Note: the PDK is modified. The flow below ran on ASAP7 with modified .lib files, in which the cells' delays, pin capacitances and power were randomly rescaled. The results are therefore not those of the original ASAP7. The other PDK files (.lef, .gds, wire RC) are unchanged.

$ cat config.mk
export PLATFORM = asap7
export DESIGN_NAME = digital_count_up_watch
export DESIGN_NICKNAME = d
export VERILOG_FILES = /design/src/rtl/digital_count_up_watch.sv
export SDC_FILE = /design/constraint.sdc
export NUM_CORES = 1
export LEC_CHECK = 0
export BUFFER_PORTS_ARGS = -buffer_cell BUFx2_ASAP7_75t_R
export CAP_MARGIN = 20
export CELL_PAD_IN_SITES_DETAIL_PLACEMENT = 1
export CELL_PAD_IN_SITES_GLOBAL_PLACEMENT = 2
export CORE_MARGIN = 1.5
export CORE_UTILIZATION = 40
export CORNER = WC
export CTS_CLUSTER_DIAMETER = 20
export CTS_CLUSTER_SIZE = 20
export DETAILED_ROUTE_END_ITERATION = 10
export PLACE_DENSITY_LB_ADDON = 0.1
export SYNTH_ARGS = -nofsm -noshare
export SYNTH_HDL_FRONTEND = slang
export SYNTH_SLANG_ARGS = --single-unit
export TNS_END_PERCENT = 50
export WC_NLDM_LIB_FILES = /design/modified/asap7sc7p5t_AO_RVT_SS_nldm_211120.lib /design/modified/asap7sc7p5t_INVBUF_RVT_SS_nldm_220122.lib /design/modified/asap7sc7p5t_OA_RVT_SS_nldm_211120.lib /design/modified/asap7sc7p5t_SIMPLE_RVT_SS_nldm_211120.lib /design/modified/asap7sc7p5t_SEQ_RVT_SS_nldm_220123.lib
$ cat constraint.sdc
# times in ps, capacitances in fF
create_clock -name clk -period 1450 [get_ports clk]
set_input_delay 145 -clock clk [delete_from_list [all_inputs] [get_ports clk]]
set_output_delay 145 -clock clk [all_outputs]
set_load 3 [all_outputs]
$ cat src/rtl/digital_count_up_watch.sv
// Up-counting mm:ss stopwatch with a programmable limit, lap capture,
// synchronous clear and an invalid-limit error flag.
module digital_count_up_watch #(
  parameter int unsigned TICKS_PER_SEC = 1
) (
  input  logic       clk,
  input  logic       rstn,
  input  logic       start_stopn,
  input  logic       clear,
  input  logic       lap,
  input  logic [5:0] minutes,
  input  logic [5:0] seconds,
  output logic       finish,
  output logic       error,
  output logic [5:0] out_minutes,
  output logic [5:0] out_seconds,
  output logic [5:0] lap_minutes,
  output logic [5:0] lap_seconds
);

  localparam int unsigned PW = (TICKS_PER_SEC > 1) ? $clog2(TICKS_PER_SEC) : 1;
  localparam logic [PW-1:0] PRESC_LAST = PW'(TICKS_PER_SEC - 1);

  typedef enum logic [1:0] {
    IDLE,
    RUN,
    PAUSE,
    DONE
  } state_t;

  state_t          state_q, state_d;
  logic [PW-1:0]   presc_q, presc_d;
  logic [5:0]      min_q, min_d;
  logic [5:0]      sec_q, sec_d;
  logic [5:0]      lap_min_q, lap_min_d;
  logic [5:0]      lap_sec_q, lap_sec_d;
  logic            finish_q, finish_d;
  logic            error_q, error_d;

  logic            limit_valid;
  logic            at_limit;
  logic [5:0]      inc_min;
  logic [5:0]      inc_sec;
  logic            inc_hits_limit;
  logic            presc_wrap;

  assign limit_valid = (minutes <= 6'd59) && (seconds <= 6'd59);

  // Minutes-major compare: catches a limit lowered below the running count.
  assign at_limit = (min_q > minutes) || ((min_q == minutes) && (sec_q >= seconds));

  always_comb begin
    inc_min = min_q;
    inc_sec = sec_q + 6'd1;
    if (sec_q == 6'd59) begin
      inc_sec = '0;
      inc_min = min_q + 6'd1;
    end
  end

  assign inc_hits_limit = (inc_min == minutes) && (inc_sec == seconds);
  assign presc_wrap     = (presc_q == PRESC_LAST);

  always_comb begin
    state_d   = state_q;
    presc_d   = presc_q;
    min_d     = min_q;
    sec_d     = sec_q;
    lap_min_d = lap_min_q;
    lap_sec_d = lap_sec_q;
    error_d   = ~limit_valid;

    if (clear) begin
      state_d   = IDLE;
      presc_d   = '0;
      min_d     = '0;
      sec_d     = '0;
      lap_min_d = '0;
      lap_sec_d = '0;
    end else begin
      if (lap) begin
        lap_min_d = min_q;
        lap_sec_d = sec_q;
      end

      unique case (state_q)
        IDLE: begin
          presc_d = '0;
          min_d   = '0;
          sec_d   = '0;
          if (start_stopn && limit_valid) begin
            state_d = RUN;
          end
        end

        RUN: begin
          if (!start_stopn) begin
            state_d = PAUSE;
          end else if (limit_valid) begin
            if (at_limit) begin
              state_d = DONE;
            end else if (presc_wrap) begin
              presc_d = '0;
              min_d   = inc_min;
              sec_d   = inc_sec;
              if (inc_hits_limit) begin
                state_d = DONE;
              end
            end else begin
              presc_d = presc_q + PW'(1);
            end
          end
        end

        PAUSE: begin
          if (start_stopn) begin
            state_d = RUN;
          end
        end

        DONE: begin
          state_d = DONE;
        end

        default: begin
          state_d = IDLE;
        end
      endcase
    end

    finish_d = (state_d == DONE);
  end

  always_ff @(posedge clk or negedge rstn) begin
    if (!rstn) begin
      state_q   <= IDLE;
      presc_q   <= '0;
      min_q     <= '0;
      sec_q     <= '0;
      lap_min_q <= '0;
      lap_sec_q <= '0;
      finish_q  <= 1'b0;
      error_q   <= 1'b0;
    end else begin
      state_q   <= state_d;
      presc_q   <= presc_d;
      min_q     <= min_d;
      sec_q     <= sec_d;
      lap_min_q <= lap_min_d;
      lap_sec_q <= lap_sec_d;
      finish_q  <= finish_d;
      error_q   <= error_d;
    end
  end

  assign finish      = finish_q;
  assign error       = error_q;
  assign out_minutes = min_q;
  assign out_seconds = sec_q;
  assign lap_minutes = lap_min_q;
  assign lap_seconds = lap_sec_q;

endmodule
$ cat asap7_excerpts/config.mk
# From asap7/config.mk (excerpt)
# A value set with ?= is a default, which the design's own settings replace.
export DONT_USE_CELLS          = *x1p*_ASAP7* *xp*_ASAP7*
export DONT_USE_CELLS          += SDF* ICG*
export IO_PLACER_H             ?= M4
export IO_PLACER_V             ?= M5
export PLACE_DENSITY ?= 0.60
export MIN_ROUTING_LAYER       ?= M2
export MIN_CLK_ROUTING_LAYER   ?= M4
export MAX_ROUTING_LAYER       ?= M7
$ cat asap7_excerpts/tech.lef
# From asap7/lef/asap7_tech_1x_201209.lef (excerpt)
LAYER M2
  TYPE ROUTING ;
  DIRECTION HORIZONTAL ;
  WIDTH 0.018 ;
  PITCH 0.045 0.036 ;
END M2
LAYER M3
  TYPE ROUTING ;
  DIRECTION VERTICAL ;
  PITCH 0.036 ;
  WIDTH 0.018 ;
END M3
LAYER M4
  TYPE ROUTING ;
  DIRECTION HORIZONTAL ;
  PITCH 0.048 ;
  WIDTH 0.024 ;
END M4
LAYER M5
  TYPE ROUTING ;
  DIRECTION VERTICAL ;
  PITCH 0.048 ;
  WIDTH 0.024 ;
END M5
LAYER M6
  TYPE ROUTING ;
  DIRECTION HORIZONTAL ;
  PITCH 0.064 ;
  WIDTH 0.032 ;
END M6
LAYER M7
  TYPE ROUTING ;
  DIRECTION VERTICAL ;
  PITCH 0.064 ;
  WIDTH 0.032 ;
  TYPE ROUTING ;
  DIRECTION VERTICAL ;
END M7
# From asap7/lef/asap7sc7p5t_28_R_1x_220121a.lef (excerpt)
SITE asap7sc7p5t
  CLASS CORE ;
  SIZE 0.054 BY 0.270 ;
END asap7sc7p5t
$ cat asap7_excerpts/setRC.tcl
# From asap7/setRC.tcl (excerpt)
# kohm/um and fF/um, for estimates until the routed wires are extracted.
set_layer_rc -layer M2 -resistance 4.62311E-02 -capacitance 1.84542E-01
set_layer_rc -layer M3 -resistance 3.63251E-02 -capacitance 1.53955E-01
set_layer_rc -layer M4 -resistance 2.03083E-02 -capacitance 1.89434E-01
set_layer_rc -layer M5 -resistance 1.93005E-02 -capacitance 1.71593E-01
set_layer_rc -layer M6 -resistance 1.18619E-02 -capacitance 1.76146E-01
set_layer_rc -layer M7 -resistance 1.25311E-02 -capacitance 1.47030E-01
set_wire_rc -signal -resistance 3.23151E-02 -capacitance 1.73323E-01
set_wire_rc -clock -resistance 5.13971E-02 -capacitance 1.44549E-01
$ cat asap7_excerpts/modified/cells.lib
/* modified .lib: these are not the original PDK's values */
/* Excerpt of the modified library that the flow read. Cells: for some kinds of gate, the type with
   the most total area after synthesis (run 1). Some cells of the worst setup path after synthesis
   (run 1) are included. Some of that path's arcs have their delay table, with only the index points
   near the path's slews and loads. Of an arc's conditions, only those that set its delay on the
   path are kept. Further tables are examples, with their first few index points only. Units and
   nominal conditions, the same in each file, are given once. Everything else is left out. */
/* /design/modified/asap7sc7p5t_AO_RVT_SS_nldm_211120.lib (modified) */
library (asap7sc7p5t_AO_RVT_SS_nldm_211120) {
  delay_model : table_lookup;
  capacitive_load_unit (1,ff);
  leakage_power_unit : "1pW";
  time_unit : "1ps";
  voltage_unit : "1V";
  input_threshold_pct_fall : 50;
  input_threshold_pct_rise : 50;
  nom_voltage : 0.63;
  output_threshold_pct_fall : 50;
  output_threshold_pct_rise : 50;
  slew_lower_threshold_pct_fall : 10;
  slew_lower_threshold_pct_rise : 10;
  slew_upper_threshold_pct_fall : 90;
  slew_upper_threshold_pct_rise : 90;
  lu_table_template (delay_template_7x7_x1) {
    variable_1 : input_net_transition;
    variable_2 : total_output_net_capacitance;
  }
  power_lut_template (power_template_7x7_x1) {
    variable_1 : input_transition_time;
    variable_2 : total_output_net_capacitance;
  }
  cell (AO211x2_ASAP7_75t_R) {
    area : 0.23328;
    leakage_power () {
      value : 5002.44;
    }
    pin (Y) {
      direction : output;
      function : "(A1 * A2) + (B) + (C)";
      max_capacitance : 92.16;
      timing () {
        related_pin : "A1";
        timing_sense : positive_unate;
        timing_type : combinational;
        cell_rise (delay_template_7x7_x1) {
          index_1 ("5, 10, 20");
          index_2 ("1.44, 2.88, 5.76");
          values ( \
            "36.8149, 42.6896, 52.7216", \
            "38.1643, 44.0356, 54.0714", \
            "41.0913, 46.9575, 56.9889" \
          );
        }
      }
      internal_power () {
        related_pin : "C";
        when : "(!A1 * !A2 * !B)";
        rise_power (power_template_7x7_x1) {
          index_1 ("5, 10");
          index_2 ("1.44, 2.88, 5.76");
          values ( \
            "0.0957762, 0.100155, 0.104705", \
            "0.0925509, 0.0969922, 0.101476" \
          );
        }
      }
    }
    pin (A1) {
      direction : input;
      capacitance : 0.927898;
    }
    pin (A2) {
      direction : input;
      capacitance : 0.873376;
    }
    pin (B) {
      direction : input;
      capacitance : 0.844802;
    }
    pin (C) {
      direction : input;
      capacitance : 0.888502;
    }
  }
}
/* /design/modified/asap7sc7p5t_INVBUF_RVT_SS_nldm_220122.lib (modified) */
library (asap7sc7p5t_INVBUF_RVT_SS_nldm_211120) {
  lu_table_template (delay_template_7x7_x1) {
    variable_1 : input_net_transition;
    variable_2 : total_output_net_capacitance;
  }
  cell (BUFx2_ASAP7_75t_R) {
    area : 0.0729;
    leakage_power () {
      value : 3092.88;
    }
    pin (Y) {
      direction : output;
      function : "A";
      max_capacitance : 92.16;
    }
    pin (A) {
      direction : input;
      capacitance : 0.52676;
    }
  }
  cell (BUFx6f_ASAP7_75t_R) {
    area : 0.1458;
    pin (Y) {
      direction : output;
      function : "A";
      max_capacitance : 184.32;
      timing () {
        related_pin : "A";
        timing_sense : positive_unate;
        timing_type : combinational;
        cell_fall (delay_template_7x7_x1) {
          index_1 ("40, 80");
          index_2 ("5.76, 11.52");
          values ( \
            "61.381, 70.1982", \
            "77.6904, 87.0336" \
          );
        }
      }
    }
    pin (A) {
      direction : input;
      capacitance : 1.16401;
    }
  }
  cell (INVx1_ASAP7_75t_R) {
    area : 0.04374;
    leakage_power () {
      value : 756.659;
    }
    pin (Y) {
      direction : output;
      function : "!A";
      max_capacitance : 46.08;
      timing () {
        related_pin : "A";
        timing_sense : negative_unate;
        timing_type : combinational;
        cell_rise (delay_template_7x7_x1) {
          index_1 ("5, 10");
          index_2 ("0.72, 1.44, 2.88");
          values ( \
            "9.14115, 13.4534, 21.9684", \
            "10.7691, 15.1111, 23.6358" \
          );
        }
      }
    }
    pin (A) {
      direction : input;
      capacitance : 0.607704;
    }
  }
}
/* /design/modified/asap7sc7p5t_OA_RVT_SS_nldm_211120.lib (modified) */
library (asap7sc7p5t_OA_RVT_SS_nldm_211120) {
  lu_table_template (delay_template_7x7_x1) {
    variable_1 : input_net_transition;
    variable_2 : total_output_net_capacitance;
  }
  power_lut_template (power_template_7x7_x1) {
    variable_1 : input_transition_time;
    variable_2 : total_output_net_capacitance;
  }
  cell (OA211x2_ASAP7_75t_R) {
    area : 0.11664;
    leakage_power () {
      value : 3254.84;
    }
    pin (Y) {
      direction : output;
      function : "(A1 * B * C) + (A2 * B * C)";
      max_capacitance : 92.16;
      timing () {
        related_pin : "A1";
        timing_sense : positive_unate;
        timing_type : combinational;
        cell_rise (delay_template_7x7_x1) {
          index_1 ("5, 10");
          index_2 ("1.44, 2.88, 5.76");
          values ( \
            "39.3473, 46.1327, 57.4911", \
            "40.7903, 47.5591, 58.9312" \
          );
        }
      }
      internal_power () {
        related_pin : "C";
        when : "(!A1 * A2 * B)";
        rise_power (power_template_7x7_x1) {
          index_1 ("5, 10");
          index_2 ("1.44, 2.88");
          values ( \
            "0.118247, 0.121346", \
            "0.117691, 0.120799" \
          );
        }
      }
    }
    pin (A1) {
      direction : input;
      capacitance : 0.515871;
    }
    pin (A2) {
      direction : input;
      capacitance : 0.548799;
    }
    pin (B) {
      direction : input;
      capacitance : 0.416034;
    }
    pin (C) {
      direction : input;
      capacitance : 0.427678;
    }
  }
}
/* /design/modified/asap7sc7p5t_SIMPLE_RVT_SS_nldm_211120.lib (modified) */
library (asap7sc7p5t_SIMPLE_RVT_SS_nldm_211120) {
  lu_table_template (delay_template_7x7_x1) {
    variable_1 : input_net_transition;
    variable_2 : total_output_net_capacitance;
  }
  cell (AND3x1_ASAP7_75t_R) {
    area : 0.08748;
    leakage_power () {
      value : 2261.7;
    }
    pin (Y) {
      direction : output;
      function : "(A * B * C)";
      max_capacitance : 46.08;
      timing () {
        related_pin : "A";
        timing_sense : positive_unate;
        timing_type : combinational;
        cell_rise (delay_template_7x7_x1) {
          index_1 ("5, 10, 20");
          index_2 ("0.72, 1.44, 2.88");
          values ( \
            "37.2174, 43.9878, 55.7335", \
            "38.6223, 45.3528, 57.132", \
            "41.8425, 48.5928, 60.3637" \
          );
        }
      }
    }
    pin (A) {
      direction : input;
      capacitance : 0.828489;
    }
    pin (B) {
      direction : input;
      capacitance : 0.771811;
    }
    pin (C) {
      direction : input;
      capacitance : 0.770618;
    }
  }
  cell (MAJx2_ASAP7_75t_R) {
    area : 0.13122;
    leakage_power () {
      value : 4923.89;
    }
    pin (Y) {
      direction : output;
      function : "(A * B) + (A * C) + (B * C)";
      max_capacitance : 92.16;
      timing () {
        related_pin : "A";
        timing_sense : positive_unate;
        timing_type : combinational;
        cell_rise (delay_template_7x7_x1) {
          index_1 ("5, 10");
          index_2 ("1.44, 2.88");
          values ( \
            "43.4427, 51.5113", \
            "45.5325, 53.5786" \
          );
        }
      }
    }
    pin (A) {
      direction : input;
      capacitance : 0.594792;
    }
    pin (B) {
      direction : input;
      capacitance : 1.11947;
    }
    pin (C) {
      direction : input;
      capacitance : 0.944404;
    }
  }
  cell (NAND2x1_ASAP7_75t_R) {
    area : 0.08748;
    leakage_power () {
      value : 1682.83;
    }
    pin (Y) {
      direction : output;
      function : "(!A) + (!B)";
      max_capacitance : 46.08;
      timing () {
        related_pin : "A";
        timing_sense : negative_unate;
        timing_type : combinational;
        cell_rise (delay_template_7x7_x1) {
          index_1 ("20, 40");
          index_2 ("0.72, 1.44");
          values ( \
            "24.1834, 29.8938", \
            "32.1863, 38.7261" \
          );
        }
      }
    }
    pin (A) {
      direction : input;
      capacitance : 1.24861;
    }
    pin (B) {
      direction : input;
      capacitance : 1.248;
    }
  }
  cell (NOR3x1_ASAP7_75t_R) {
    area : 0.16038;
    leakage_power () {
      value : 2702.46;
    }
    pin (Y) {
      direction : output;
      function : "(!A * !B * !C)";
      max_capacitance : 46.08;
      timing () {
        related_pin : "A";
        timing_sense : negative_unate;
        timing_type : combinational;
        cell_rise (delay_template_7x7_x1) {
          index_1 ("5, 10, 20");
          index_2 ("0.72, 1.44, 2.88");
          values ( \
            "19.0379, 25.6349, 38.4629", \
            "20.4979, 27.1664, 40.0639", \
            "24.0608, 30.5443, 43.5846" \
          );
        }
      }
    }
    pin (A) {
      direction : input;
      capacitance : 1.73131;
    }
    pin (B) {
      direction : input;
      capacitance : 1.67825;
    }
    pin (C) {
      direction : input;
      capacitance : 1.61508;
    }
  }
  cell (OR4x1_ASAP7_75t_R) {
    area : 0.10206;
    leakage_power () {
      value : 1136.25;
    }
    pin (Y) {
      direction : output;
      function : "(A) + (B) + (C) + (D)";
      max_capacitance : 46.08;
    }
    pin (A) {
      direction : input;
      capacitance : 0.836522;
    }
    pin (B) {
      direction : input;
      capacitance : 0.769919;
    }
    pin (C) {
      direction : input;
      capacitance : 0.763838;
    }
    pin (D) {
      direction : input;
      capacitance : 0.792668;
    }
  }
  cell (OR5x1_ASAP7_75t_R) {
    area : 0.11664;
    pin (Y) {
      direction : output;
      function : "(A) + (B) + (C) + (D) + (E)";
      max_capacitance : 46.08;
      timing () {
        related_pin : "D";
        timing_sense : positive_unate;
        timing_type : combinational;
        cell_fall (delay_template_7x7_x1) {
          index_1 ("20, 40");
          index_2 ("0.72, 1.44, 2.88");
          values ( \
            "100.944, 110.792, 126.345", \
            "105.519, 115.36, 130.902" \
          );
        }
      }
    }
    pin (A) {
      direction : input;
      capacitance : 0.729418;
    }
    pin (B) {
      direction : input;
      capacitance : 0.656456;
    }
    pin (C) {
      direction : input;
      capacitance : 0.654123;
    }
    pin (D) {
      direction : input;
      capacitance : 0.656056;
    }
    pin (E) {
      direction : input;
      capacitance : 0.712222;
    }
  }
  cell (TIEHIx1_ASAP7_75t_R) {
    area : 0.04374;
    leakage_power () {
      value : 1.15109;
    }
    pin (H) {
      direction : output;
      function : "1";
    }
  }
  cell (XNOR2x1_ASAP7_75t_R) {
    area : 0.17496;
    pin (Y) {
      direction : output;
      function : "(A * B) + (!A * !B)";
      max_capacitance : 46.08;
      timing () {
        related_pin : "B";
        timing_sense : positive_unate;
        timing_type : combinational;
        when : "A";
        cell_fall (delay_template_7x7_x1) {
          index_1 ("40, 80");
          index_2 ("0.72, 1.44");
          values ( \
            "55.7602, 61.2738", \
            "69.7953, 75.4485" \
          );
        }
      }
    }
    pin (A) {
      direction : input;
      capacitance : 1.72744;
    }
    pin (B) {
      direction : input;
      capacitance : 1.73838;
    }
  }
  cell (XNOR2x2_ASAP7_75t_R) {
    area : 0.16038;
    leakage_power () {
      value : 6330.32;
    }
    pin (Y) {
      direction : output;
      function : "(A * B) + (!A * !B)";
      max_capacitance : 92.16;
    }
    pin (A) {
      direction : input;
      capacitance : 1.11872;
    }
    pin (B) {
      direction : input;
      capacitance : 1.0649;
    }
  }
}
/* /design/modified/asap7sc7p5t_SEQ_RVT_SS_nldm_220123.lib (modified) */
library (asap7sc7p5t_SEQ_RVT_SS_nldm_220123) {
  lu_table_template (delay_template_7x7) {
    variable_1 : input_net_transition;
    variable_2 : total_output_net_capacitance;
  }
  power_lut_template (passive_power_template_7x1) {
    variable_1 : input_transition_time;
  }
  cell (DFFASRHQNx1_ASAP7_75t_R) {
    area : 0.37908;
    leakage_power () {
      value : 7047.73;
    }
    pin (QN) {
      direction : output;
      function : "IQN";
      max_capacitance : 46.08;
      timing () {
        related_pin : "CLK";
        timing_sense : non_unate;
        timing_type : rising_edge;
        cell_fall (delay_template_7x7) {
          index_1 ("5, 10");
          index_2 ("0.72, 1.44");
          values ( \
            "111.68, 124.681", \
            "114.227, 127.257" \
          );
        }
      }
    }
    pin (CLK) {
      direction : input;
      capacitance : 0.438322;
      internal_power () {
        when : "(!D * !RESETN * !SETN * !QN)";
        rise_power (passive_power_template_7x1) {
          index_1 ("5, 10, 20");
          values ( \
            "0.171937, 0.170664, 0.168647" \
          );
        }
      }
    }
    pin (D) {
      direction : input;
      capacitance : 0.533089;
    }
    pin (RESETN) {
      direction : input;
      capacitance : 0.711065;
    }
    pin (SETN) {
      direction : input;
      capacitance : 1.03667;
    }
    ff (IQN,IQNN) {
      clear : "!SETN";
      clocked_on : "CLK";
      next_state : "!D";
      preset : "!RESETN";
    }
  }
}
Results with the modified .lib:
== Word-level counts from Yosys, hierarchy flattened ==
Cells that the tools add are included.

* Register bits: 29
* Latch bits: 0
* RAM bits: 0
* Memory bits (read-only): 0
* Input bits: 17
* Output and inout bits: 26
* Logic and storage cells: 71
* Memories: 0

* Add/subtract/negate cells: 3
* Multiply operators: 0
* Divide/modulo/power cells: 0
* Order comparisons: 4
* Equality and inequality tests: 12
* Shift-type cells: 0
* Muxes and demuxes: 33
* Bitwise operators: 1
* Reduce and logical (&&, ||, !) cells: 10

{| class="wikitable"
|+ Operators by type and width
! cell !! count
|-
| $mux W6 || 16
|-
| $pmux W6 S2 || 2
|-
| $eq A6 B6 Y1 || 3
|-
| $mux W2 || 8
|-
| $add A6 B1 Y6 const B || 2
|-
| $le A6 B6 Y1 const B || 2
|-
| $ne A3 B3 Y1 const B || 4
|-
| $pmux W2 S4 || 1
|-
| $eq A2 B2 Y1 const B || 3
|-
| $eq A6 B6 Y1 const B || 1
|-
| $ge A6 B6 Y1 || 1
|-
| $gt A6 B6 Y1 || 1
|-
| $mux W1 || 5
|-
| $reduce_and A5 Y1 || 1
|-
| $logic_and A1 B1 Y1 || 4
|-
| $reduce_and A4 Y1 || 1
|-
| $reduce_bool A3 Y1 || 1
|-
| $eq A2 B1 Y1 const B || 1
|-
| $logic_not A2 Y1 || 1
|-
| $pmux W1 S2 || 1
|-
| $reduce_bool A2 Y1 || 1
|-
| $add A1 B1 Y1 const B || 1
|-
| $logic_or A1 B1 Y1 || 1
|-
| $not A1 Y1 || 1
|}

== Depth between registers and ports, before layout ==
Gate-level depths: netlist (run 1).

* Depth in word-level cells: 12
* Mapped depth: 8
* Mapped depth without buffers: 6

== Worst setup path after synthesis (run 1) ==
No wires, ideal clock.

* Kind: register to register
* Start point: register sec_q[4] (netlist: out_seconds[4])
* End point: register finish_q (netlist: finish)
* Setup time: 53.9 ps
* Arrival time: 747.4 ps
* Data required time: 1,396.1 ps
* Slack: 648.7 ps
* Cell stages (with the launch flop): 8
* Buffers on the path: 1
* Clock period less this slack: 801.3 ps
* Cells stage by stage: DFFASRHQNx1 -> BUFx6f -> OR4x2 -> OR5x1 -> XNOR2x1 -> OR5x1 -> OR4x1 -> NAND2x1

* Word-level cells in the longest chain between the ends: 12
* Elaborated cells between the ends (all ways): 18
* Classes of those cells: add/sub: 1; order compare: 1; eq/ne: 4; mux: 9; reduce/logical: 3

{| class="wikitable"
|+ RTL lines
! what !! line !! RTL
|-
| from (decl) || 34 || <nowiki>logic [5:0] sec_q, sec_d;</nowiki>
|-
| from (signal assigned) || 139 || <nowiki>sec_q <= '0;</nowiki>
|-
| from (signal assigned) || 148 || <nowiki>sec_q <= sec_d;</nowiki>
|-
| $add A6 B1 Y6 or $eq A6 B6 Y1 (tied branches) || 54, 55 ||
|-
| $mux W6 || 55 || <nowiki>if (sec_q == 6'd59) begin</nowiki>
|-
| $eq A6 B6 Y1 || 61 || <nowiki>assign inc_hits_limit = (inc_min == minutes) && (inc_sec == seconds);</nowiki>
|-
| $logic_and A1 B1 Y1 || 61 ||
|-
| $mux W2 || 106 || <nowiki>if (inc_hits_limit) begin</nowiki>
|-
| $mux W2 || 102 || <nowiki>end else if (presc_wrap) begin</nowiki>
|-
| $mux W2 (*) || 100 || <nowiki>if (at_limit) begin</nowiki>
|-
| $mux W2 (*) || 99 || <nowiki>end else if (limit_valid) begin</nowiki>
|-
| $mux W2 (*) || 97 || <nowiki>if (!start_stopn) begin</nowiki>
|-
| $pmux W2 S4 (*) || 86 || <nowiki>unique case (state_q)</nowiki>
|-
| $mux W2 (*) || 73 || <nowiki>if (clear) begin</nowiki>
|-
| $eq A2 B2 Y1 (*) || 131 || <nowiki>finish_d = (state_d == DONE);</nowiki>
|-
| via finish_d || 37 || <nowiki>logic finish_q, finish_d;</nowiki>
|-
| to (signal assigned) || 151 || <nowiki>finish_q <= finish_d;</nowiki>
|-
| to (decl) || 37 ||
|}

Mark *: on every way through the listed nets, which the timed path passes. The rest lies on a longest branch.
A chain may end at the register's enable or synchronous reset.

== Worst setup path in the final report (run 1) ==
* Start point: register sec_q[1] (netlist: out_seconds[1])
* End point: register finish_q (netlist: finish)

The elaborated chain is that of the path after synthesis.

== The excerpt's cells in the synthesized netlist (run 1) ==
{| class="wikitable"
|+ Instances and area
! library cell !! count !! total area (µm²)
|-
| DFFASRHQNx1 || 28 || 10.614
|-
| AO211x2 || 7 || 1.633
|-
| OA211x2 || 14 || 1.633
|-
| INVx1 || 36 || 1.575
|-
| NAND2x1 || 17 || 1.487
|-
| AND3x1 || 12 || 1.050
|-
| NOR3x1 || 6 || 0.962
|-
| XNOR2x2 || 6 || 0.962
|-
| BUFx2 || 13 || 0.948
|-
| BUFx6f || 6 || 0.875
|-
| OR4x1 || 8 || 0.816
|-
| MAJx2 || 3 || 0.394
|-
| OR5x1 || 3 || 0.350
|-
| XNOR2x1 || 1 || 0.175
|-
| TIEHIx1 || 1 || 0.044
|-
| types not in the excerpt (23) || 86 || 9.842
|-
| total || 247 || 33.359
|}

== Cell delays on the worst setup path before layout (run 1) ==
No wires, ideal clock.

* Kind: register to register
* Launch clock arrival: 0.0 ps

{| class="wikitable"
|+ Arc by arc
! library cell !! pins !! transitions !! input transition (ps) !! fanout !! load capacitance (fF) !! arc delay (ps) !! arrival at the output (ps)
|-
| DFFASRHQNx1 || CLK->QN || rise->fall || 0.0 || 1 || 1.16 || 117.1 || 117.1
|-
| BUFx6f || A->Y || fall->fall || 57.1 || 10 || 8.95 || 73.4 || 190.5
|-
| OR4x2 || B->Y || fall->fall || 37.1 || 4 || 3.31 || 114.6 || 305.0
|-
| OR5x1 || E->Y || fall->fall || 53.4 || 3 || 3.10 || 136.5 || 441.5
|-
| XNOR2x1 || B->Y || fall->fall || 71.1 || 1 || 0.66 || 66.2 || 507.7
|-
| OR5x1 || D->Y || fall->fall || 35.8 || 2 || 1.54 || 115.4 || 623.1
|-
| OR4x1 || C->Y || fall->fall || 49.0 || 1 || 1.20 || 94.3 || 717.5
|-
| NAND2x1 || A->Y || fall->rise || 38.6 || 1 || 0.53 || 29.9 || 747.4
|}

* Arrival time: 747.4 ps
* Data required time: 1,396.1 ps
* Slack: 648.7 ps

Results with the modified .lib:
==> reports/metrics.yaml, run 1 <==
die:
  dieArea_sq_um: 147
  die_x_um: 12.1
  initial_core_util_pct: 41.3
  io_pins: 43
  die_y_um: 12.1
  rows: 33
  design.core.area_sq_um: 80.8
cts:
  cts_resized: 0
  cts_setup_buffers: 0
  root_buffer: "BUFx2"
  htree_levels: 1
  numClockSinks: 28
  clock_latency_ps: 129
  clk_pin_slew_ps: 120
  cts_buffer_depth: 2
  cts_tree: "done"
  cts_hold_buffers: 1
  cts_made_buffers: 3
yosys:
  ys_types: 38
  avgSynthCellArea_sq_um: 0.135
  ys_seq_elements: 28
  syn_area_sq_um: 33.4
  synth_warnings: 1
  syn_inst: 247
  seq_area_frac_synth_pct: 31.8
sta:
  holdWs_ps: 23.8
  finalSetupViolations: 0
  maxSlewHeadroom_pct: 22.3
  period_share_pct: 62.3
  rsz0062_at_grt: "false"
  setup_tns_ps: 0
  fin_skew_ps: 14.0
  slew_viol_final: 0
  worstMarginPinSlew_ps: 249
  timing.fmax_ghz: 1.11
  fin_crit_ps: 903
  hold_violations: 0
power:
  p_seq_share_pct: 38.1
  p_per_area_mw_per_mm2: 644
  combPwrFrac_pct: 32.0
  vdd.ir_drop.worst_mv: 0.225
  p_leak_nw: 604
  internal-power_uw: 13.5
  switchingPower_uw: 10.5
  clkPwrFrac_pct: 29.9
  switching_share_pct: 42.7
  power_uw: 24.6
worst_setup_path:
  start_kind: "flop"
  critical_path_class: "flop to flop"
  timing.rr.start: "out_seconds[1]"
  crit_start: "out_seconds[1]"
  cp.required_ps: 1544
  cp-end-kind: "flop"
  cp.arrival_ps: 998
  cp_max_fo: 11
global_routing:
  grt_overflow: 0
  grt_pass1_vias: 2397
  grt_usage_pct: 6.21
  grt_pass1_wl_mm: 1.21
  grt_max_degree: 21
routing:
  drc: 0
  routed_wl_um: 753
  vias_per_cell: 6.62
  drt_iter0_markers: 25
  routedWlPerCell_um: 2.02
  num_vias: 2461
  drtAntennaViolNets: 0
  dr.pass1.iters: 4
layout:
  fin_area_sq_um: 38.2
  layout-drive-gt1-share_pct: 36.3
  syn2layout_area_growth_pct: 14.6
  final_util_pct: 47.3
  final_common_cell: "BUFx2"
  num-nets-final: 324
  antennaDiodeCount: 0
  final_cell_mix: "BUFx2, INVx1, DFFASRHQNx1, TIEHIx1, NAND2x1"
run:
  cap_violations: 0
place:
  gp_congestion: 0.550
  place_area_sq_um: 37.9
  port-buffer-count: 42
  hpwl_um: 601
worst_hold_path:
  min_path_type: "input port to asynchronous set/reset pin"
outcome:
  outcome: "completed"
flip-flops by register name, indices dropped and copies added (netlist names):
name and flops:
out_seconds 6, error 1, state_q 2, lap_minutes 6, out_minutes 6, lap_seconds 6, finish 1
critical path, cell delays in order (launching register included):
cell and delay, ps:
DFFASRHQNx1 259, OR4x2 152, OR5x1 141, XNOR2x1 71
OR5x1 118, OR4x1 95, NAND2x1 31
synth_stat cells:
master	n	share of area (%)
INVx1	36	4.7
DFFASRHQNx1	28	32
NAND2x1	17	4.5
OA211x2	14	4.9
BUFx2	13	2.8
AND3x1	12	3.1
OR3x1	9	2.4
AO21x1	8	2.1
OR4x1	8	2.4
AND2x2	7	1.8
AND4x1	7	2.1
AO211x2	7	4.9
OAI21x1	7	2.4
AO221x1	6	2.6
BUFx6f	6	2.6
NOR3x1	6	2.9
XNOR2x2	6	2.9
NOR2x1	5	1.3
OR2x2	5	1.3
AOI21x1	4	1.4
NAND3x1	4	1.9
OAI22x1	4	1.7
XOR2x2	4	1.9
MAJx2	3	1.2
OA21x2	3	0.92
OA22x2	3	1.3
OR5x1	3	1.0
OA31x2	2	1.3
AND5x1	1	0.35
AO32x1	1	0.35
BUFx3	1	0.26
BUFx8	1	0.52
INVx2	1	0.17
OA222x2	1	0.52
OR3x2	1	0.31
OR4x2	1	0.35
TIEHIx1	1	0.13
XNOR2x1	1	0.52
final timing paths:
check,endpoint,slack (ps),depth (start not counted)
worst max-delay path,finish,547,6
worst min-delay path,error,24,2
worst max register to register,finish,547,6
worst min register to register,lap_seconds[5],142,2
max in group asynchronous,out_seconds[5],1216,3
min in group clk,state_q[1],59,3
routing by layer:
metal	vias to the layer above	global-route usage, %	routed length (um)
M6	0	0	0
M2	1377	14.2	314
M3	105	12.8	360
M5	0	1.73	25
M7	-	0	0
M1	956	-	-
M4	23	1.39	53
kinds of logic after synthesis:
logic type                 Yosys count  synth area share [%]
and+or+nand+nor                     86                  25.9
AOI/OAI and AO/OA                   60                  24.5
buffers and inverters               58                  11.1
DFF                                 28                  31.8
xor gates and xnor gates            11                  5.33
adders and majority gates            3                  1.18
other                                1                 0.131
power groups by stage:
stage	sequential, mW	combinational (mW)	clock (mW)
after floorplan	0.00952	0.00582	0
after global placement	0.00961	0.00783	0
after detailed placement	0.00962	0.00786	0
after CTS	0.00942	0.00791	0.00774
after global routing	0.00946	0.00832	0.00819
final	0.00940	0.00788	0.00737
per-stage QoR:
step | worst slack, ps | cells
detailed placement | 571 | 367
floorplan | 649 | 274
CTS | 540 | 372
finish | 547 | 372
global placement | 580 | 367
global route | 528 | 372
area by class of cell:
| type | instances | area (sq um) |
|---|---|---|
| Multi-Input combinational cell | 160 | 19.0 |
| Inverter | 37 | 1.63 |
| Fill cell | 550 | 42.6 |
| Sequential cell | 28 | 10.6 |
| Tie cell | 28 | 1.22 |
| Clock buffer | 3 | 0.219 |
| Tap cell | 66 | 1.92 |
| Timing Repair Buffer | 49 | 3.57 |
| Clock inverter | 1 | 0.0729 |
No activity file was read; power rests on OpenSTA's default activity.
==> inputs of run 2 (changes only) <==
--- a/config.mk
+++ b/config.mk
@@ -10,7 +10,7 @@
 export CELL_PAD_IN_SITES_DETAIL_PLACEMENT = 1
 export CELL_PAD_IN_SITES_GLOBAL_PLACEMENT = 2
 export CORE_MARGIN = 1.5
-export CORE_UTILIZATION = 40
+export CORE_UTILIZATION = 38
 export CORNER = WC
 export CTS_CLUSTER_DIAMETER = 20
 export CTS_CLUSTER_SIZE = 20
==> constraint.sdc (replaced) <==
# times in ps, capacitances in fF
create_clock -name clk -period 840 [get_ports clk]
set_input_delay 84 -clock clk [delete_from_list [all_inputs] [get_ports clk]]
set_output_delay 84 -clock clk [all_outputs]
set_load 3 [all_outputs]
Results with the modified .lib:
==> run 2 against run 1 <==
Die area rose by 3.9%. Clock-buffer cell count rose by 1. Routed wire length rose by 6.9%. Sequential share of layout area fell by 0.73 points. Worst setup slack got worse by 520 ps. Register-to-register slack got worse by 520 ps. Clock power rose by 100%. Via count rose by 2.3%. Maximum frequency rose by 11%.
==> reports/metrics.yaml, run 2 (synthesized netlist as in run 1, its figures left out) <==
cts:
  clk_pin_slew_ps: 117  # -3 ps
  numClockSinks: 28  # unchanged
  clock_latency_ps: 130  # about the same
  cts_made_buffers: 3  # unchanged
  cts_buffer_depth: 2  # unchanged
  cts_tree: "done"
  htree_levels: 1  # unchanged
  root_buffer: "BUFx2"
  cts_setup_buffers: 0  # unchanged
  cts_resized: 0  # unchanged
power:
  p_seq_share_pct: 36.3  # -1.8 points
  combPwrFrac_pct: 30.1  # -1.9 points
  switchingPower_uw: 18.0  # +71%
  switching_share_pct: 40.6  # -2.1 points
  clkPwrFrac_pct: 33.5  # +3.6 points
  p_leak_nw: 637  # +5.4%
  internal-power_uw: 25.8  # +91%
  vdd.ir_drop.worst_mv: 0.381  # +70%
  p_per_area_mw_per_mm2: 1130  # +76%
worst_setup_path:
  reg2reg_slack_ps: 23  # -523 ps
  cp.required_ps: 936  # -608 ps
  worst-path-buf-inv: 0  # unchanged
  r2r-end: "finish"
  cp_common_cell: "OR5x1"
  cp-end-kind: "flop"
  crit_family: "simple AND/OR/NAND/NOR gates"
  crit_path_top_delay_cell: "DFFASRHQNx1"
  cp_max_fo: 4  # -7
  timing.rr.start: "out_seconds[1]"
  start_kind: "flop"
  crit_cells: 6  # unchanged
  rr_worst_depth: 6  # unchanged
  critical_path_class: "flop to flop"
  cp.arrival_ps: 913  # -85 ps
  cpPeakStageDelay_ps: 188  # -71 ps
  path_cells: "OR4x2, OR5x1, XNOR2x1, OR5x1, OR4x1, NAND2x1"
die:
  die_y_um: 12.4  # +2.0%
  initial_core_util_pct: 38.9  # -2.4 points
  rows: 34  # +3.0%
  die_x_um: 12.4  # +2.0%
  design.core.area_sq_um: 85.8  # +6.1%
  dieArea_sq_um: 153  # +3.9%
  io_pins: 43  # unchanged
place:
  gp_congestion: 0.542  # -1.5%
  hpwl_um: 659  # +9.6%
  place_area_sq_um: 38.7  # +2.1%
  port-buffer-count: 42  # unchanged
sta:
  worstMarginPinSlew_ps: 221  # -27.7 ps
  period_share_pct: 97.2  # +35 points
  finalSetupViolations: 0  # unchanged
  setup_tns_ps: 0  # unchanged
  holdWs_ps: 8.31  # -15.5 ps
  fin_crit_ps: 817  # -86.6 ps
  hold_violations: 0  # unchanged
  rsz0062_at_grt: "false"
  maxSlewHeadroom_pct: 31.0  # +8.7 points
  timing.fmax_ghz: 1.22  # +11%
  fin_skew_ps: 13.4  # -0.526 ps
  slew_viol_final: 0  # unchanged
routing:
  drt_iter0_markers: 90  # +260%
  route.m3.wl_um: 378  # +5.0%
  routed_wl_um: 805  # +6.9%
  drc: 0  # unchanged
  wl_m4_um: 45  # -15%
  drtAntennaViolNets: 0  # unchanged
  top_layer: "M5"
  dr.pass1.iters: 3  # -1
  m2_length_um: 355  # +13%
  vias_per_cell: 6.52  # -1.4%
  routedWlPerCell_um: 2.09  # +3.0%
  num_vias: 2517  # +2.3%
layout:
  final_cell_mix: "BUFx2, INVx1, DFFASRHQNx1, TIEHIx1, NAND2x1"
  num-nets-final: 336  # +3.7%
  antennaDiodeCount: 0  # unchanged
  n_fill_cell: 612  # +11%
  final_common_cell: "BUFx2"
  syn2layout_area_growth_pct: 17.7
  layout-drive-gt1-share_pct: 38.7  # +2.4 points
  fin_area_sq_um: 39.3  # +2.7%
outcome:
  outcome: "completed"
global_routing:
  grt_usage_pct: 6.39  # +0.19 points
  grt_overflow: 0  # unchanged
  grt_max_degree: 22  # +4.8%
  grt_pass1_vias: 2415  # +0.75%
  grt_pass1_wl_mm: 1.25  # +3.4%
worst_hold_path:
  min_path_type: "input port to asynchronous set/reset pin"
run:
  cap_violations: 0  # unchanged
==> run 2: layout make-up <==
type	count	area [sq um]	share of cell area [%]
Tap cell	68	1.98	5.05
Sequential cell	28	10.6	27.0
Tie cell	28	1.22	3.12
Inverter	37	1.63	4.16
Timing Repair Buffer	61	4.45	11.3
Multi-Input combinational cell	160	19.0	48.3
Clock buffer	4	0.394	1.00
==> run 2: through the flow <==
| stage | util, % | worst slack, ps | std cells | power, mW |
|---|---|---|---|---|
| 3_5_place_dp | 45.1 | 52.0 | 379 | 0.0298 |
| 5_1_grt | 45.8 | 11.3 | 386 | 0.0463 |
| 4_1_cts | 45.8 | 27.6 | 386 | 0.0449 |
| 2_1_floorplan | - | 38.7 | 274 | 0.0261 |
| 3_3_place_gp | 45.1 | 63.5 | 379 | 0.0297 |
| 6_report | 45.8 | 23.1 | 386 | 0.0444 |
==> run 2: power groups by stage <==
stage	clock network, mW	logic (mW)	registers [mW]
global route	0.0159	0.0141	0.0163
finish	0.0149	0.0134	0.0162
global placement	0	0.0132	0.0165
CTS	0.0153	0.0135	0.0162
detailed placement	0	0.0133	0.0165
floorplan	0	0.00971	0.0164
==> run 2: worst max-delay path by stage <==
stage / start / end / slack [ps]
5_1_grt: out_seconds[1] / finish / 11
3_5_place_dp: out_seconds[1] / finish / 52
6_report: out_seconds[1] / finish / 23
2_1_floorplan: out_seconds[4] / finish / 39
4_1_cts: out_seconds[1] / finish / 28
3_3_place_gp: out_seconds[1] / finish / 64
==> run 2: worst reg2reg max path, delay by kind of cell (launching register included) <==
family | cells | stage delay (ps)
and+or+nand+nor | 5 | 524
DFF | 1 | 188
xor gates and xnor gates | 1 | 71
==> run 2: repair_timing <==
item | 4_1_cts | 5_1_grt
endpoints found under the setup margin | 0 | 0
hold buffers | 3 | 0
hold endpoints to repair | 9 | 0
==> run 2: per-layer routing <==
layer,track usage (%),vias up
M4,1.23,24
M1,-,980
M2,15.4,1416
M5,1.73,0
M3,12.7,97
M6,0,0
M7,0,-
